**config.mk**
```make
export PLATFORM = ihp-sg13g2
export DESIGN_NAME = pc_fetch_stage_flat
export DESIGN_NICKNAME = d
export VERILOG_FILES = /design/src/rtl/pc_fetch_stage_if.sv /design/src/rtl/pc_fetch_stage.sv /design/src/flat_wrapper.sv
export SDC_FILE = /design/constraint.sdc
export NUM_CORES = 1
export LEC_CHECK = 0
export BUFFER_PORTS_ARGS = -buffer_cell sg13g2_buf_2
export CORE_ASPECT_RATIO = 0.6
export CORE_MARGIN = 20
export CORE_UTILIZATION = 57
export DETAILED_ROUTE_END_ITERATION = 10
export PLACE_DENSITY = 0.88
export SLEW_MARGIN = 10
export SYNTH_ARGS = -nofsm -noshare
export SYNTH_HDL_FRONTEND = slang
export SYNTH_SLANG_ARGS = --single-unit
```
**constraint.sdc**
```tcl
create_clock -name clk -period 8.2 [get_ports clk]
set_input_delay 0.41 -clock clk [delete_from_list [all_inputs] [get_ports clk]]
set_output_delay 0.41 -clock clk [all_outputs]
set_load 0.01 [all_outputs]
```
**src/rtl/pc_fetch_stage_if.sv**
```systemverilog
// Fetch-stage bus: redirect/stall controls from D, the instruction-memory
// port, and the F/D pipeline outputs plus the activity counters.
// master = the surrounding pipeline / memory side, slave = pc_fetch_stage.
interface pc_fetch_stage_if;
  logic        stall;
  logic [1:0]  npc_sel;
  logic [31:0] branch_target;
  logic [31:0] jump_target;
  logic [31:0] imem_addr;
  logic [31:0] imem_instr;
  logic [31:0] IR_D;
  logic [31:0] PC_D;
  logic [31:0] PC8_D;
  logic        fetch_err_D;
  logic [31:0] fetch_cnt;
  logic [31:0] stall_cnt;

  modport master (
    output stall, npc_sel, branch_target, jump_target, imem_instr,
    input  imem_addr, IR_D, PC_D, PC8_D, fetch_err_D, fetch_cnt, stall_cnt
  );

  modport slave (
    input  stall, npc_sel, branch_target, jump_target, imem_instr,
    output imem_addr, IR_D, PC_D, PC8_D, fetch_err_D, fetch_cnt, stall_cnt
  );
endinterface

```
**src/rtl/pc_fetch_stage.sv**
```systemverilog
// F stage of the 5-stage MIPS pipeline: program counter, next-PC select,
// instruction fetch into the F/D register, and fetch/stall counters.
// There is no flush: the architected delay slot always executes.
// Optional feature macro: PC_ALIGN_CHECK_EN -- flags misaligned or
// out-of-range fetches, replacing the captured word with a nop.
module pc_fetch_stage #(
  parameter logic [31:0] RESET_PC = 32'h0000_3000,
  parameter int unsigned IM_WORDS = 1024
) (
  input  logic           clk,
  input  logic           reset,
  pc_fetch_stage_if.slave bus
);

  logic [31:0] pc_f;
  logic [31:0] npc;
  logic [31:0] ir_d;
  logic [31:0] pc_d;
  logic [31:0] pc8_d;
  logic        fetch_err_d;
  logic [31:0] fetch_cnt;
  logic [31:0] stall_cnt;
  logic        fetch_bad;

  assign bus.imem_addr   = pc_f;
  assign bus.IR_D        = ir_d;
  assign bus.PC_D        = pc_d;
  assign bus.PC8_D       = pc8_d;
  assign bus.fetch_err_D = fetch_err_d;
  assign bus.fetch_cnt   = fetch_cnt;
  assign bus.stall_cnt   = stall_cnt;

  // Next-PC source select; 2'b11 falls back to the sequential path.
  always_comb begin
    // NOTE: npc gets a value before the case so every path assigns it and no latch is inferred.
    npc = pc_f + 32'd4;
    case (bus.npc_sel)
      2'b01:   npc = bus.branch_target;
      2'b10:   npc = bus.jump_target;
      default: ;
    endcase
  end

`ifdef PC_ALIGN_CHECK_EN
  // Bounds held in 33 bits so RESET_PC + 4*IM_WORDS cannot wrap.
  localparam logic [32:0] im_lo = {1'b0, RESET_PC};
  localparam logic [32:0] im_hi = {1'b0, RESET_PC} + (33'(IM_WORDS) << 2);

  // Fetch fault: misaligned PC or PC outside the instruction memory window.
  always_comb begin
    fetch_bad = (pc_f[1:0] != 2'b00) ||
                ({1'b0, pc_f} <  im_lo) ||
                ({1'b0, pc_f} >= im_hi);
  end
`else
  // IM_WORDS only matters to the range check.
  localparam int unsigned im_words_unused = IM_WORDS;
  assign fetch_bad = 1'b0;
`endif

  // PC, F/D register and counters; a stall freezes all but stall_cnt.
  // NOTE: non-blocking assignments so every register samples pre-edge values (PC_D gets the old PC_F).
  always_ff @(posedge clk or posedge reset) begin
    if (reset) begin
      pc_f        <= RESET_PC;
      ir_d        <= '0;
      pc_d        <= '0;
      pc8_d       <= '0;
      fetch_err_d <= 1'b0;
      fetch_cnt   <= '0;
      stall_cnt   <= '0;
    end else if (bus.stall) begin
      stall_cnt <= stall_cnt + 32'd1;
    end else begin
      pc_f        <= npc;
      ir_d        <= fetch_bad ? 32'h0 : bus.imem_instr;
      pc_d        <= pc_f;
      pc8_d       <= pc_f + 32'd8;
      fetch_err_d <= fetch_bad;
      fetch_cnt   <= fetch_cnt + 32'd1;
    end
  end

endmodule

```
**src/flat_wrapper.sv**
```systemverilog
// flat-port wrapper written by rule: the top's interface ports become plain ports
module pc_fetch_stage_flat 
#(
  parameter logic [31:0] RESET_PC = 32'h0000_3000,
  parameter int unsigned IM_WORDS = 1024
)
  (clk, reset, bus_stall, bus_npc_sel, bus_branch_target, bus_jump_target, bus_imem_instr, bus_imem_addr, bus_IR_D, bus_PC_D, bus_PC8_D, bus_fetch_err_D, bus_fetch_cnt, bus_stall_cnt);
  pc_fetch_stage_if bus_i ();
  input  logic clk;
  input  logic reset;
  input wire logic [$bits(bus_i.stall)-1:0] bus_stall;
  input wire logic [$bits(bus_i.npc_sel)-1:0] bus_npc_sel;
  input wire logic [$bits(bus_i.branch_target)-1:0] bus_branch_target;
  input wire logic [$bits(bus_i.jump_target)-1:0] bus_jump_target;
  input wire logic [$bits(bus_i.imem_instr)-1:0] bus_imem_instr;
  output wire logic [$bits(bus_i.imem_addr)-1:0] bus_imem_addr;
  output wire logic [$bits(bus_i.IR_D)-1:0] bus_IR_D;
  output wire logic [$bits(bus_i.PC_D)-1:0] bus_PC_D;
  output wire logic [$bits(bus_i.PC8_D)-1:0] bus_PC8_D;
  output wire logic [$bits(bus_i.fetch_err_D)-1:0] bus_fetch_err_D;
  output wire logic [$bits(bus_i.fetch_cnt)-1:0] bus_fetch_cnt;
  output wire logic [$bits(bus_i.stall_cnt)-1:0] bus_stall_cnt;
  assign bus_i.stall = bus_stall;
  assign bus_i.npc_sel = bus_npc_sel;
  assign bus_i.branch_target = bus_branch_target;
  assign bus_i.jump_target = bus_jump_target;
  assign bus_i.imem_instr = bus_imem_instr;
  assign bus_imem_addr = bus_i.imem_addr;
  assign bus_IR_D = bus_i.IR_D;
  assign bus_PC_D = bus_i.PC_D;
  assign bus_PC8_D = bus_i.PC8_D;
  assign bus_fetch_err_D = bus_i.fetch_err_D;
  assign bus_fetch_cnt = bus_i.fetch_cnt;
  assign bus_stall_cnt = bus_i.stall_cnt;
  pc_fetch_stage #(.RESET_PC(RESET_PC), .IM_WORDS(IM_WORDS)) u_core (.clk(clk), .reset(reset), .bus(bus_i));
endmodule
```
**ihp-sg13g2_excerpts/config.mk**
```make
# Excerpt of ihp-sg13g2/config.mk
# A value set with ?= is a default, which the design's own settings replace.
export DONT_USE_CELLS += \
sg13g2_lgcp_1 \
sg13g2_sighold \
sg13g2_slgcp_1 \
sg13g2_dfrbp_2
export IO_PLACER_V ?= Metal2
export IO_PLACER_H ?= Metal3
export CORE_MARGIN ?= 17.5
export PLACE_DENSITY ?= 0.65
export MIN_ROUTING_LAYER    ?= Metal2
export MAX_ROUTING_LAYER    ?= Metal5
```
**ihp-sg13g2_excerpts/tech.lef**
```lef
# Excerpt of ihp-sg13g2/lef/sg13g2_tech.lef
LAYER Metal2
  TYPE ROUTING ;
  DIRECTION VERTICAL ;
  PITCH 0.48 ;
  WIDTH 0.20 ;
END Metal2
LAYER Metal3
  TYPE ROUTING ;
  DIRECTION HORIZONTAL ;
  PITCH 0.42 ;
  WIDTH 0.20 ;
END Metal3
LAYER Metal4
  TYPE ROUTING ;
  DIRECTION VERTICAL ;
  PITCH 0.48 ;
  WIDTH 0.20 ;
END Metal4
LAYER Metal5
  TYPE ROUTING ;
  DIRECTION HORIZONTAL ;
  PITCH 0.42 ;
  WIDTH 0.20 ;
END Metal5
# Excerpt of ihp-sg13g2/lef/sg13g2_stdcell.lef
SITE CoreSite
  CLASS CORE ;
  SIZE 0.48 BY 3.78 ;
END CoreSite
```
**ihp-sg13g2_excerpts/setRC.tcl**
```tcl
# Excerpt of ihp-sg13g2/setRC.tcl
# kohm/um and pF/um, for estimates until the routed wires are extracted.
set_layer_rc -layer Metal2 -resistance 2.53519E-03 -capacitance 1.69121E-04
set_layer_rc -layer Metal3 -resistance 1.54329E-03 -capacitance 1.82832E-04
set_layer_rc -layer Metal4 -resistance 6.31424E-04 -capacitance 1.66454E-04
set_layer_rc -layer Metal5 -resistance 6.84051E-04 -capacitance 8.57431E-05
set_wire_rc -signal -resistance 2.07259E-03 -capacitance 1.73072E-04
set_wire_rc -clock -resistance 2.48603E-03 -capacitance 1.44812E-04
```
**ihp-sg13g2_excerpts/cells.lib**
```liberty
/* An excerpt, not the whole library; the values are those that the flow read. It holds, for a
   selection of cell families, the type with the most instances after synthesis (run 1). It also
   covers part of the worst setup path after synthesis (run 1). Delay tables are given for some arcs
   of that path, cut to the rows and columns near its slews and loads. Of an arc's conditions, only
   those that set its delay on the path are kept. Further tables are examples, with their first few
   index points only. Other cells, attributes and tables are omitted. */
/* ihp-sg13g2/lib/sg13g2_stdcell_typ_1p20V_25C.lib */
library (sg13g2_stdcell_typ_1p20V_25C) {
  delay_model : table_lookup;
  capacitive_load_unit (1,pf);
  leakage_power_unit : "1pW";
  time_unit : "1ns";
  voltage_unit : "1V";
  input_threshold_pct_fall : 50;
  input_threshold_pct_rise : 50;
  nom_temperature : 25;
  nom_voltage : 1.2;
  output_threshold_pct_fall : 50;
  output_threshold_pct_rise : 50;
  slew_lower_threshold_pct_fall : 20;
  slew_lower_threshold_pct_rise : 20;
  slew_upper_threshold_pct_fall : 80;
  slew_upper_threshold_pct_rise : 80;
  operating_conditions (sg13g2_stdcell_typ_1p20V_25C) {
    process : 1;
    temperature : 25;
    voltage : 1.2;
  }
  lu_table_template (TIMING_DELAY_7x7ds1) {
    variable_1 : input_net_transition;
    variable_2 : total_output_net_capacitance;
  }
  power_lut_template (passive_POWER_7x1ds1) {
    variable_1 : input_transition_time;
  }
  cell (sg13g2_buf_4) {
    area : 14.5152;
    pin (X) {
      direction : "output";
      function : "A";
      timing () {
        related_pin : "A";
        timing_sense : positive_unate;
        timing_type : combinational;
        cell_fall (TIMING_DELAY_7x7ds1) {
          index_1 ("0.0186, 0.0966");
          index_2 ("0.001, 0.0936, 0.156");
          values ( \
            "0.0624446, 0.126646, 0.162059", \
            "0.0998451, 0.165055, 0.200625" \
          );
        }
      }
    }
    pin (A) {
      direction : "input";
      capacitance : 0.00370215;
    }
  }
  cell (sg13g2_dfrbpq_1) {
    area : 48.9888;
    cell_leakage_power : 510.516;
    pin (Q) {
      direction : "output";
      function : "IQ";
    }
    pin (CLK) {
      direction : "input";
      capacitance : 0.00276968;
      internal_power () {
        rise_power (passive_POWER_7x1ds1) {
          index_1 ("0.0186, 0.0966, 0.174");
          values ( \
            "0.0110468, 0.0106605, 0.0106869" \
          );
        }
      }
    }
    pin (D) {
      direction : "input";
      capacitance : 0.00141962;
    }
    pin (RESET_B) {
      direction : "input";
      capacitance : 0.00508666;
    }
    ff (IQ,IQN) {
      clear : "RESET_B'";
      clocked_on : "CLK";
      next_state : "D";
    }
  }
  cell (sg13g2_nand2_1) {
    area : 7.2576;
    cell_leakage_power : 81.2456;
    pin (Y) {
      direction : "output";
      function : "!(A*B)";
    }
    pin (A) {
      direction : "input";
      capacitance : 0.00288593;
    }
    pin (B) {
      direction : "input";
      capacitance : 0.00297812;
    }
  }
  cell (sg13g2_nand2b_1) {
    area : 9.072;
    pin (Y) {
      direction : "output";
      function : "!(!A_N*B)";
      timing () {
        related_pin : "A_N";
        timing_sense : positive_unate;
        timing_type : combinational;
        cell_fall (TIMING_DELAY_7x7ds1) {
          index_1 ("0.0186, 0.0966");
          index_2 ("0.001, 0.0234");
          values ( \
            "0.0626503, 0.158686", \
            "0.0948581, 0.191487" \
          );
        }
      }
    }
    pin (A_N) {
      direction : "input";
      capacitance : 0.00224218;
    }
    pin (B) {
      direction : "input";
      capacitance : 0.00302537;
    }
  }
  cell (sg13g2_nand4_1) {
    area : 10.8864;
    pin (Y) {
      direction : "output";
      function : "!(A*B*C*D)";
      timing () {
        related_pin : "D";
        timing_sense : negative_unate;
        timing_type : combinational;
        cell_fall (TIMING_DELAY_7x7ds1) {
          index_1 ("0.0966, 0.174, 0.3294");
          index_2 ("0.001, 0.0234");
          values ( \
            "0.108794, 0.289985", \
            "0.1265, 0.313436", \
            "0.15249, 0.354015" \
          );
        }
      }
    }
    pin (A) {
      direction : "input";
      capacitance : 0.00287103;
    }
    pin (B) {
      direction : "input";
      capacitance : 0.00301034;
    }
    pin (C) {
      direction : "input";
      capacitance : 0.00302907;
    }
    pin (D) {
      direction : "input";
      capacitance : 0.00299934;
    }
  }
  cell (sg13g2_nor4_2) {
    area : 21.7728;
    pin (Y) {
      direction : "output";
      function : "!(A+B+C+D)";
      timing () {
        related_pin : "A";
        timing_sense : negative_unate;
        timing_type : combinational;
        cell_rise (TIMING_DELAY_7x7ds1) {
          index_1 ("0.0966, 0.174");
          index_2 ("0.001, 0.0468, 0.078");
          values ( \
            "0.13666, 0.41212, 0.597162", \
            "0.153314, 0.431654, 0.616906" \
          );
        }
      }
      timing () {
        related_pin : "C";
        timing_sense : negative_unate;
        timing_type : combinational;
        cell_rise (TIMING_DELAY_7x7ds1) {
          index_1 ("0.0186, 0.0966");
          index_2 ("0.001, 0.0468");
          values ( \
            "0.0914896, 0.366506", \
            "0.115165, 0.392629" \
          );
        }
      }
    }
    pin (A) {
      direction : "input";
      capacitance : 0.00575888;
    }
    pin (B) {
      direction : "input";
      capacitance : 0.00571716;
    }
    pin (C) {
      direction : "input";
      capacitance : 0.00567206;
    }
    pin (D) {
      direction : "input";
      capacitance : 0.00553397;
    }
  }
  cell (sg13g2_o21ai_1) {
    area : 9.072;
    cell_leakage_power : 126.64;
    pin (Y) {
      direction : "output";
      function : "!((A1+A2)*B1)";
    }
    pin (A1) {
      direction : "input";
      capacitance : 0.00337155;
    }
    pin (A2) {
      direction : "input";
      capacitance : 0.0033406;
    }
    pin (B1) {
      direction : "input";
      capacitance : 0.00320963;
    }
  }
  cell (sg13g2_xnor2_1) {
    area : 14.5152;
    cell_leakage_power : 194.767;
    pin (Y) {
      direction : "output";
      function : "!(A^B)";
    }
    pin (A) {
      direction : "input";
      capacitance : 0.00562179;
    }
    pin (B) {
      direction : "input";
      capacitance : 0.00508831;
    }
  }
  cell (sg13g2_xor2_1) {
    area : 14.5152;
    pin (X) {
      direction : "output";
      function : "(A^B)";
      timing () {
        related_pin : "B";
        timing_sense : positive_unate;
        timing_type : combinational;
        when : "!A";
        cell_rise (TIMING_DELAY_7x7ds1) {
          index_1 ("0.0966, 0.174");
          index_2 ("0.001, 0.0234");
          values ( \
            "0.106176, 0.236836", \
            "0.127468, 0.258204" \
          );
        }
      }
    }
    pin (A) {
      direction : "input";
      capacitance : 0.00574527;
    }
    pin (B) {
      direction : "input";
      capacitance : 0.00513561;
    }
  }
}
```
-- Use of the excerpt's cells after synthesis (run 1)
- instances and area (library cell ; number ; area of all instances (µm²)):
    dfrbpq_1 ; 189 ; 9258.9
    nand2_1 ; 97 ; 704.0
    o21ai_1 ; 72 ; 653.2
    xnor2_1 ; 70 ; 1016.1
    nand4_1 ; 33 ; 359.3
    xor2_1 ; 22 ; 319.3
    buf_4 ; 8 ; 116.1
    nor4_2 ; 4 ; 87.1
    nand2b_1 ; 4 ; 36.3
    types not in the excerpt (21) ; 345 ; 3771.3
    all cells ; 844 ; 16321.5

-- Worst setup path after synthesis (run 1), arc by arc
OpenSTA, ideal clock, no wires.
- path type: input-to-reg
- input arrival: 0.4100 ns
- arc by arc (library cell ; arc ; transitions ; slew at the input (ns) ; fanout ; load (pF) ; arc delay (ns)):
    buf_4 ; A -> X ; fall -> fall ; 0.0000 ; 10 ; 0.0253 ; 0.0703
    nand2b_1 ; A_N -> Y ; fall -> fall ; 0.0335 ; 3 ; 0.0140 ; 0.1248
    nor4_2 ; A -> Y ; fall -> rise ; 0.0981 ; 3 ; 0.0089 ; 0.1846
    nand4_1 ; D -> Y ; rise -> fall ; 0.1518 ; 1 ; 0.0036 ; 0.1425
    buf_4 ; A -> X ; fall -> fall ; 0.0914 ; 9 ; 0.0307 ; 0.1182
    nor4_2 ; C -> Y ; fall -> rise ; 0.0400 ; 1 ; 0.0052 ; 0.1234
    xor2_1 ; B -> X ; rise -> rise ; 0.1100 ; 1 ; 0.0014 ; 0.1122
- arrival: 1.2860 ns
- data required time: 8.0765 ns
- path slack: 6.7905 ns

==> metrics.txt, run 1 <==
standard cell core area 27200 um^2; Fmax 499 MHz; critical path data required time roughly 8.4 ns; Crit. End Element register; number of buffers created by CTS 49; number of I/O pins between 200 and 300; sequential share of the synthesized area 0.567; final antenna-violating net count 0; sum of negative setup slack 0 ns; biggest area contributors in the synthesized netlist dfrbpq_1 57%, xnor2_1 6.2%, mux2_1 5.0%, nand2_1 4.3%, o21ai_1 4.0%; Die Y-Extent between 150 and 200 um; syn avg cell area 19.3 um^2; violations in the final reports max-fanout violations; max incr delay on CP 0.30 ns; GRT Residual Overflow 0; worst slack, placed about 6.2 ns; cell type with the highest occurrence count on the critical path buf_1; detailed router's first-iteration violation count between 300 and 400; global-route wire length before repair 57.6 mm; Clock Latency Late Sink 0.37 ns; count of buffers from port buffering 292; startpoint type of the worst setup path register; power per cell area 130 nW/um^2; Fin. Hold Viols 0; # hold bufs at CTS 0; routed wire length per instance 32.1 um; Power, Total 0.00266 W; number of global-route vias before repair 7747; clock transition at the registers of the reported paths 0.03 ns; Post-synth top cells 189 x dfrbpq_1, 97 x nand2_1, 72 x o21ai_1; Final Setup Violations 0; switching pwr 0.000540 W; number of placed cells counting well taps 1160; power share of the sequential group 0.550; number of tapcells 0; post-detailed-route DRC marker count 0; number of max-fanout violations in the final report 1; Slew HR 0.824; number of fillers in the final layout about 1100; crit path max fanout 8; Post-layout nets 1312; CP top delay family simple AND/OR/NAND/NOR gates; First-pass DRT Iterations 4; Resize count post-CTS 0; CTS max path bufs 3; setup repair after global routing missed its margin false; Cell Rows 33; fraction of power consumed by the clock network 0.324; most frequently used cell type in the post-synthesis netlist dfrbpq_1; maximum number of pins on one net before global-route repair 17; Post-Layout Cell Count 1212; worst clock skew on the final layout 0.00716 ns; summed instance area of the synthesized netlist 16300 um^2; slew at the pin with the worst max-slew slack 0.440 ns; proportion of power drawn by combinational gates 0.126; ratio of routed vias to standard cells 6.19; Clock Sink Count between 150 and 200; Max-cap violations 0; critical-path cell with the highest stage delay dfrbpq_1; commonest register cell after synthesis dfrbpq_1; worst path bufs/invs 3; critical path, cell by cell and4_1 -> and4_1 -> buf_1 -> buf_1 -> buf_1 -> nand4_1 -> a21o_1 -> a22oi_1; post-route cell area 20400 um^2; fraction of final layout cells sized beyond drive strength 1 0.289; maximum ir drop on the vdd rail 0.00437 V; total of flip-flops plus latches after synthesis ~190; status finished, violations left; die area 44200 um^2; data arrival time at the worst-slack endpoint 2.23 ns; total internal power ~0.0021 W; min-delay worst type in2reg; aggregate global-route resource usage 0.113; CTS tree built; Initial Util 0.600; area share of the largest cell type after synthesis 0.567; distinct cell type count after synthesis 30; vias 7505; gp weighted congestion around 0.55; routed wire length 39.0 mm; Yosys warning count 1; time the worst path needs with I/O delays and setup approximately 2.0 ns; number of setup buffers added after CTS 0; proportion of total power due to net switching 0.203; number of antenna cells inserted 0; standby leakage power between 500 and 600 nW; top cell type by total area after synthesis dfrbpq_1; final critical-path share of the clock period 0.244; instance area after placement about 19000 um^2; least setup slack across all paths after layout 6.20 ns; clock root buffer buf_8; antenna violations before repair 0; sum of net half-perimeters after detailed placement 31.3 mm; net count of the mapped netlist 945; cell count after synthesis 844; type of the worst setup path reg2reg; CTS HTree Levels 5; die width ~260 um; synthesis-to-finish area growth 25.2%; final slew viol count 0
-- power by group through the flow --
stage                     Clock [W]  Combinational [W]  Sequential, W
after floorplan                   0           0.000159        0.00149
after detailed placement          0           0.000336        0.00147
after global placement            0           0.000327        0.00147
after global routing       0.000906           0.000366        0.00148
after CTS                  0.000868           0.000338        0.00147
final                      0.000863           0.000335        0.00147
-- cell families after synthesis --
kind of cell	share of synthesized area
and+or+nand+nor	0.139
DFF	0.567
AOI/OAI and AO/OA	0.103
buffers and inverters	0.0588
xor gates and xnor gates	0.0818
muxes	0.0500
other	0.000445
-- layout by cell type (no fill, tap or decap), types with 4 or more instances in the layout --
cell type  count
nand2b_1       4
nor4_1         4
and2_1         9
buf_2        292
xor2_1        22
o21ai_1       72
nor2b_1        5
xnor2_1       70
a21oi_1       20
a221oi_1      25
nor2_1        26
dfrbpq_1     189
nand3_1       33
a22oi_1       23
inv_1         41
and4_1         8
a21o_1        18
nor3_2         5
buf_1         95
nand4_1       33
buf_8         33
and3_1         6
mux2_1        45
nor3_1        12
buf_16        16
nand2_1       97
nor4_2         4
-- metal layers --
layer,routed length (um),global-route usage
Metal5,19,0
Metal3,17200,0.179
Metal4,1130,0
Metal2,20600,0.286
-- area by class of cell --
class / count / area, um^2 / area share
Inverter: 38 / 207 / 0.0101
Timing Repair Buffer: 387 / 3340 / 0.163
Clock inverter: 3 / 16.3 / 0.000799
Clock buffer: 49 / 1500 / 0.0736
Tie cell: 1 / 7.26 / 0.000355
Multi-Input combinational cell: 545 / 6100 / 0.298
Sequential cell: 189 / 9260 / 0.453
-- worst paths after layout --
check | startpoint | endpoint | slack [ns] | depth (start not counted)
setup / recovery | u_core.bus.imem_addr[9]$_DFFE_PP0N_ | u_core.bus.imem_addr[29]$_DFFE_PP0N_ | 6.20 | 8
hold / removal | bus_imem_instr[2] | u_core.bus.IR_D[2]$_DFFE_PP0N_ | 0.24 | 2
setup reg to reg | u_core.bus.imem_addr[9]$_DFFE_PP0N_ | u_core.bus.imem_addr[29]$_DFFE_PP0N_ | 6.20 | 8
min in group asynchronous | reset | u_core.bus.stall_cnt[20]$_DFFE_PP0P_ | 0.35 | 2
hold reg to reg | u_core.bus.fetch_cnt[31]$_DFFE_PP0N_ | u_core.bus.fetch_cnt[31]$_DFFE_PP0N_ | 0.27 | 1
max in group asynchronous | reset | u_core.bus.IR_D[26]$_DFFE_PP0N_ | 6.75 | 7
-- stage by stage --
stage / hold slack, ns / utilization
after global routing: 0.206 / 0.752
after CTS: 0.200 / 0.752
after global placement: 0.268 / 0.696
final: 0.237 / 0.752
after floorplan: 0.281 / -
after detailed placement: 0.269 / 0.696
-- registers in the layout, indices dropped and copies added, names as in the netlist --
name,flops
u_core.bus.PC8_D,32
u_core.bus.IR_D,32
u_core.bus.PC_D,29
u_core.bus.imem_addr,32
u_core.bus.fetch_cnt,32
u_core.bus.stall_cnt,32
Power figures use the tool's default switching activity.
==> run 2, diff against run 1 <==
--- a/config.mk
+++ b/config.mk
@@ -8,9 +8,9 @@
 export BUFFER_PORTS_ARGS = -buffer_cell sg13g2_buf_2
 export CORE_ASPECT_RATIO = 0.6
 export CORE_MARGIN = 20
-export CORE_UTILIZATION = 57
+export CORE_UTILIZATION = 48
 export DETAILED_ROUTE_END_ITERATION = 10
-export PLACE_DENSITY = 0.88
+export PLACE_DENSITY = 0.79
 export SLEW_MARGIN = 10
 export SYNTH_ARGS = -nofsm -noshare
 export SYNTH_HDL_FRONTEND = slang
==> constraint.sdc (replaced) <==
create_clock -name clk -period 1.8 [get_ports clk]
set_input_delay 0.09 -clock clk [delete_from_list [all_inputs] [get_ports clk]]
set_output_delay 0.09 -clock clk [all_outputs]
set_load 0.01 [all_outputs]
==> metrics.txt, run 2 (same netlist as run 1, synthesis figures left out) <==
sum of negative setup slack 0 ns; Crit. End Element register; Resize count post-CTS 0; die area 50800 um^2; number of global-route vias before repair ~8000; final critical-path share of the clock period 0.920; CP top delay family simple AND/OR/NAND/NOR gates; die width ~280 um; First-pass DRT Iterations 6; critical path data required time 2.04 ns; maximum number of pins on one net before global-route repair 17; CTS max path bufs 3; GRT Residual Overflow 0; Clock Sink Count 189; startpoint type of the worst setup path register; aggregate global-route resource usage 0.103; synthesis-to-finish area growth 32.3%; min-delay worst type in2reg; most frequent standard cell in the layout excluding fill and tap cells buf_2; Post-layout nets 1392; fraction of final layout cells sized beyond drive strength 1 0.279; crit path max fanout 7; Post-Layout Cell Count 1292; Final Setup Violations 0; CTS tree built; final slew viol count 0; number of buffers created by CTS 49; setup repair after global routing missed its margin false; number of antenna cells inserted 0; critical-path cell with the highest stage delay dfrbpq_1; Slew HR 0.834; number of fillers in the final layout around 1600; CTS HTree Levels 5; # hold bufs at CTS 62; least setup slack across all paths after layout 0.143 ns; data arrival time at the worst-slack endpoint 1.90 ns; power per cell area 570 nW/um^2; number of placed cells counting well taps roughly 1200; antenna violations before repair 0; standby leakage power roughly 900 nW; status finished, violations left; Cell Rows 37; Die Y-Extent 183 um; wire length on Metal2 21.7 mm; detailed router's first-iteration violation count 445; count of buffers from port buffering 292; sum of net half-perimeters after detailed placement approximately 32 mm; worst clock skew on the final layout between 0.01 and 0.015 ns; clock transition at the registers of the reported paths ~0.03 ns; clock root buffer buf_8; Metal4 routed wirelength a little over 1 mm; number of max-fanout violations in the final report 1; vias 7838; type of the worst setup path reg2reg; instance area after placement 19100 um^2; worst path bufs/invs 2; Clock Latency Late Sink 0.37 ns; Fmax a little over 600 MHz; number of I/O pins 294; ratio of routed vias to standard cells 6.07; gp weighted congestion 0.575; final antenna-violating net count 0; slew at the pin with the worst max-slew slack 0.416 ns; global-route wire length before repair 60.6 mm; number of setup buffers added after CTS 0; violations in the final reports max-fanout violations; Metal3 routed WL 18.4 mm; maximum ir drop on the vdd rail between 0.01 and 0.015 V; Initial Util 0.491; post-detailed-route DRC marker count 0; critical path, cell by cell and4_1 -> and4_1 -> buf_1 -> buf_1 -> nand4_1 -> a21o_1 -> a22oi_1; max incr delay on CP 0.28 ns; final hold slack approximately 0.018 ns; time the worst path needs with I/O delays and setup roughly 1.7 ns; routed wire length between 40 and 50 mm; routed wire length per instance 31.8 um; number of tapcells 0; worst slack, placed 0.262 ns; post-route cell area ~22000 um^2; Max-cap violations 0; leading cell types in the layout, fill and taps excluded 301 x buf_2, 189 x dfrbpq_1, 104 x buf_1; Fin. Hold Viols 0; standard cell core area ~33000 um^2
[run 2: changes by cell type in the layout (fill, tap and decap cells not counted), sizes merged]
cell / previous run / this run
buf: 436 / 454
dlygate4sd3: 0 / 62
[run 2: final timing paths]
check,slack [ns],to,from,depth (start not counted)
max,0.14,u_core.bus.imem_addr[28]$_DFFE_PP0N_,u_core.bus.imem_addr[9]$_DFFE_PP0N_,7
min,0.02,u_core.bus.imem_addr[16]$_DFFE_PP0N_,bus_jump_target[16],3
max reg2reg,0.14,u_core.bus.imem_addr[28]$_DFFE_PP0N_,u_core.bus.imem_addr[9]$_DFFE_PP0N_,7
min reg2reg,0.27,u_core.bus.stall_cnt[31]$_DFFE_PP0P_,u_core.bus.stall_cnt[31]$_DFFE_PP0P_,1
max in group asynchronous,1.14,u_core.bus.imem_addr[3]$_DFFE_PP0N_,reset,5
min in group asynchronous,0.12,u_core.bus.PC_D[18]$_DFFE_PP0N_,reset,3
[run 2: through the flow]
step	util	power [W]
2_1_floorplan	-	0.00746
3_3_place_gp	0.574	0.00822
4_1_cts	0.650	0.0123
6_report	0.650	0.0123
5_1_grt	0.650	0.0127
3_5_place_dp	0.574	0.00827
[run 2: tightest hold or removal path: stages]
cell	delay, ns
buf_2	0.05
a221oi_1	0.09
a22oi_1	0.08
[run 2: per-layer routing]
metal   share of wire  track usage  up-vias
Metal5        0.00034            0        -
Metal4          0.025      0.00111        3
Metal3           0.45        0.167      184
Metal2           0.53        0.254     3682
Metal1              -            -     3969
[run 2: final cells by class]
| type | instances | area, um^2 | share of cell area |
|---|---|---|---|
| timing repair buffer | 467 | 4500 | 0.208 |
| clock inverter | 3 | 16.3 | 0.000756 |
| multi-input combinational | 545 | 6100 | 0.282 |
| inverter | 38 | 212 | 0.00983 |
| tie | 1 | 7.26 | 0.000336 |
| sequential | 189 | 9260 | 0.429 |
| clock buffer | 49 | 1500 | 0.0697 |
[run 2: power breakdown]
| part | total, W | switching (W) | internal, W |
|---|---|---|---|
| combinational | 0.00167 | 0.000891 | 0.000777 |
| sequential | 0.00667 | 0.000326 | 0.00634 |
| clock | 0.00396 | 0.00132 | 0.00264 |
==> run 3, diff against run 2 <==
--- a/config.mk
+++ b/config.mk
@@ -5,12 +5,13 @@
 export SDC_FILE = /design/constraint.sdc
 export NUM_CORES = 1
 export LEC_CHECK = 0
+export ABC_AREA = 1
 export BUFFER_PORTS_ARGS = -buffer_cell sg13g2_buf_2
 export CORE_ASPECT_RATIO = 0.6
 export CORE_MARGIN = 20
-export CORE_UTILIZATION = 48
+export CORE_UTILIZATION = 52
 export DETAILED_ROUTE_END_ITERATION = 10
-export PLACE_DENSITY = 0.79
+export PLACE_DENSITY = 0.82
 export SLEW_MARGIN = 10
 export SYNTH_ARGS = -nofsm -noshare
 export SYNTH_HDL_FRONTEND = slang
==> constraint.sdc (replaced) <==
create_clock -name clk -period 1.6 [get_ports clk]
set_input_delay 0.08 -clock clk [delete_from_list [all_inputs] [get_ports clk]]
set_output_delay 0.08 -clock clk [all_outputs]
set_load 0.01 [all_outputs]
==> metrics.txt, run 3 <==
First-pass DRT Iterations 4; Post-synth top cells 189 x dfrbpq_1, 118 x nand2_1, 99 x inv_1; GRT Residual Overflow 0; post-detailed-route DRC marker count 0; crit path max fanout 4; Clock Sink Count 189; die width 264 um; most frequent standard cell in the layout excluding fill and tap cells buf_2; number of placed cells counting well taps about 1200; vias roughly 9000; maximum ir drop on the vdd rail 0.0116 V; xor and xnor fraction of the mapped netlist area 0.0529; clock transition at the registers of the reported paths 0.03 ns; Max-cap violations 0; final antenna-violating net count 0; fraction of final layout cells sized beyond drive strength 1 0.301; status finished, violations left; Crit. End Element register; top cell type by total area after synthesis dfrbpq_1; type of the worst setup path reg2reg; summed instance area of the synthesized netlist 15600 um^2; startpoint type of the worst setup path register; standby leakage power 614 nW; wire length on Metal2 about 24 mm; biggest area contributors in the synthesized netlist dfrbpq_1 59%, nand2_1 5.5%, mux2_1 4.3%, o21ai_1 4.0%, xnor2_1 3.6%; Fin. Hold Viols 0; Die Y-Extent 174 um; CTS max path bufs 3; count of buffers from port buffering 292; sequential share of the synthesized area 0.592; Final Setup Violations 0; combinational family with the most area after synthesis simple AND/OR/NAND/NOR gates; Clock Latency Late Sink 0.37 ns; number of max-fanout violations in the final report 1; standard cell core area ~29000 um^2; area share of the largest cell type after synthesis 0.592; Metal3 routed WL 18.1 mm; synthesis-to-finish area growth 42.0%; net count of the mapped netlist 962; commonest register cell after synthesis dfrbpq_1; number of antenna cells inserted 0; min-delay worst type in2reg; number of buffers created by CTS 49; time the worst path needs with I/O delays and setup 1.58 ns; Initial Util 0.544; violations in the final reports max-fanout violations; setup repair after global routing missed its margin true; final slew viol count 0; CTS HTree Levels 5; simple-gate area share of the yosys netlist 0.148; Cell Rows 34; Yosys warning count 1; number of tapcells 0; gp weighted congestion 0.516; data arrival time at the worst-slack endpoint 1.83 ns; aggregate global-route resource usage 0.124; ratio of routed vias to standard cells between 6 and 7; worst clock skew on the final layout 0.0124 ns; maximum number of pins on one net before global-route repair 17; syn avg cell area 18.2 um^2; Slew HR 0.830; power per cell area 632 nW/um^2; sum of net half-perimeters after detailed placement ~33 mm; routed wire length 45.9 mm; number of I/O pins 294; Post-layout nets 1509; multiplexer area fraction after synthesis 0.0429; clock root buffer buf_8; Metal4 routed wirelength 3.36 mm; leading cell types in the layout, fill and taps excluded 299 x buf_2, 175 x dfrbpq_1, 153 x buf_1; cell count after synthesis between 800 and 900; most frequently used cell type in the post-synthesis netlist dfrbpq_1; number of fillers in the final layout 1086; Fmax roughly 630 MHz; die area 46000 um^2; Post-Layout Cell Count between 1000 and 1500; critical path data required time roughly 1.9 ns; number of global-route vias before repair between 8000 and 9000; routed wire length per instance 32.6 um; detailed router's first-iteration violation count 700; total of flip-flops plus latches after synthesis 189; distinct cell type count after synthesis 28; global-route wire length before repair between 60 and 70 mm; CTS tree built; antenna violations before repair 0; final critical-path share of the clock period 0.990; compound-gate portion of the synthesized area 0.109; sum of negative setup slack 0 ns; slew at the pin with the worst max-slew slack roughly 0.43 ns
-- run 3: worst paths after layout --
check / startpoint / to / slack, ns / depth (start not counted)
hold reg to reg: u_core.bus.stall_cnt[28]$_DFFE_PP0P_ / u_core.bus.stall_cnt[28]$_DFFE_PP0P_ / 0.28 / 1
max in group asynchronous: reset / u_core.bus.fetch_cnt[20]$_DFFE_PP0N_ / 1.03 / 5
setup / recovery: u_core.bus.imem_addr[4]$_DFFE_PP0N_ / u_core.bus.PC8_D[23]$_DFFE_PP0N_ / 0.02 / 15
setup reg to reg: u_core.bus.imem_addr[4]$_DFFE_PP0N_ / u_core.bus.PC8_D[23]$_DFFE_PP0N_ / 0.02 / 15
min in group asynchronous: reset / u_core.bus.imem_addr[18]$_DFFE_PP0N_ / 0.12 / 3
hold / removal: bus_branch_target[6] / u_core.bus.imem_addr[6]$_DFFE_PP0N_ / 0.002 / 3
-- run 3: critical path: stages, from the launching register on --
cell and delay [ns]:
dfrbpq_1 0.19, nand2_2 0.06, nor2_2 0.07, nand2_2 0.09
nor2_2 0.07, nand2_2 0.08, nor2_2 0.08, nand2_2 0.09
inv_2 0.05, nand2_2 0.07, nor2_2 0.13, inv_2 0.05
o21ai_1 0.15, buf_2 0.13, a21oi_2 0.08, a21oi_2 0.07
-- run 3: area by class of cell --
class,count,area (um^2),share of cell area
sequential,189,9280,0.418
inverter,100,573,0.0258
tie,1,7.26,0.000327
clock buffer,49,1500,0.0677
clock inverter,3,16.3,0.000735
multi-input combinational,533,5680,0.255
timing repair buffer,534,5170,0.232
-- run 3: metal layers --
layer / share of wire / global-route usage / up-vias
Metal2: 0.53 / 0.318 / 4190
Metal5: 0.00046 / 0 / -
Metal1: - / - / 4160
Metal3: 0.39 / 0.180 / 388
Metal4: 0.073 / 0.0157 / 4
-- run 3: repair_timing --
item,in CTS,in global routing
gates resized for setup,4,47
setup buffers,5,38
setup endpoints to repair,7,42
hold buffers,79,0
hold endpoints to repair,57,0
pin swaps,2,27
-- run 3: per-stage QoR --
step	power, W	area [um^2]	hold WS, ns	utilization	setup WS [ns]
after global routing	0.0144	22200	0.00519	0.773	-0.0637
after floorplan	0.00829	15700	0.211	-	0.0230
after detailed placement	0.00930	18900	0.274	0.657	-0.0217
after global placement	0.00925	18900	0.272	0.657	0.0826
after CTS	0.0139	21800	0.00324	0.757	0.00528
final	0.0141	22200	0.00225	0.773	0.0160
-- run 3: power breakdown --
part	switching [W]	internal, W
logic	0.00117	0.000951
registers	0.000310	0.00715
clock network	0.00151	0.00297
-- run 3: kinds of logic after synthesis --
logic type,Yosys count
AND/OR/NAND/NOR,275
buffers and inverters,138
flip-flops,189
other,1
XOR/XNOR,57
multiplexers,37
AO/OA/AOI/OAI,164
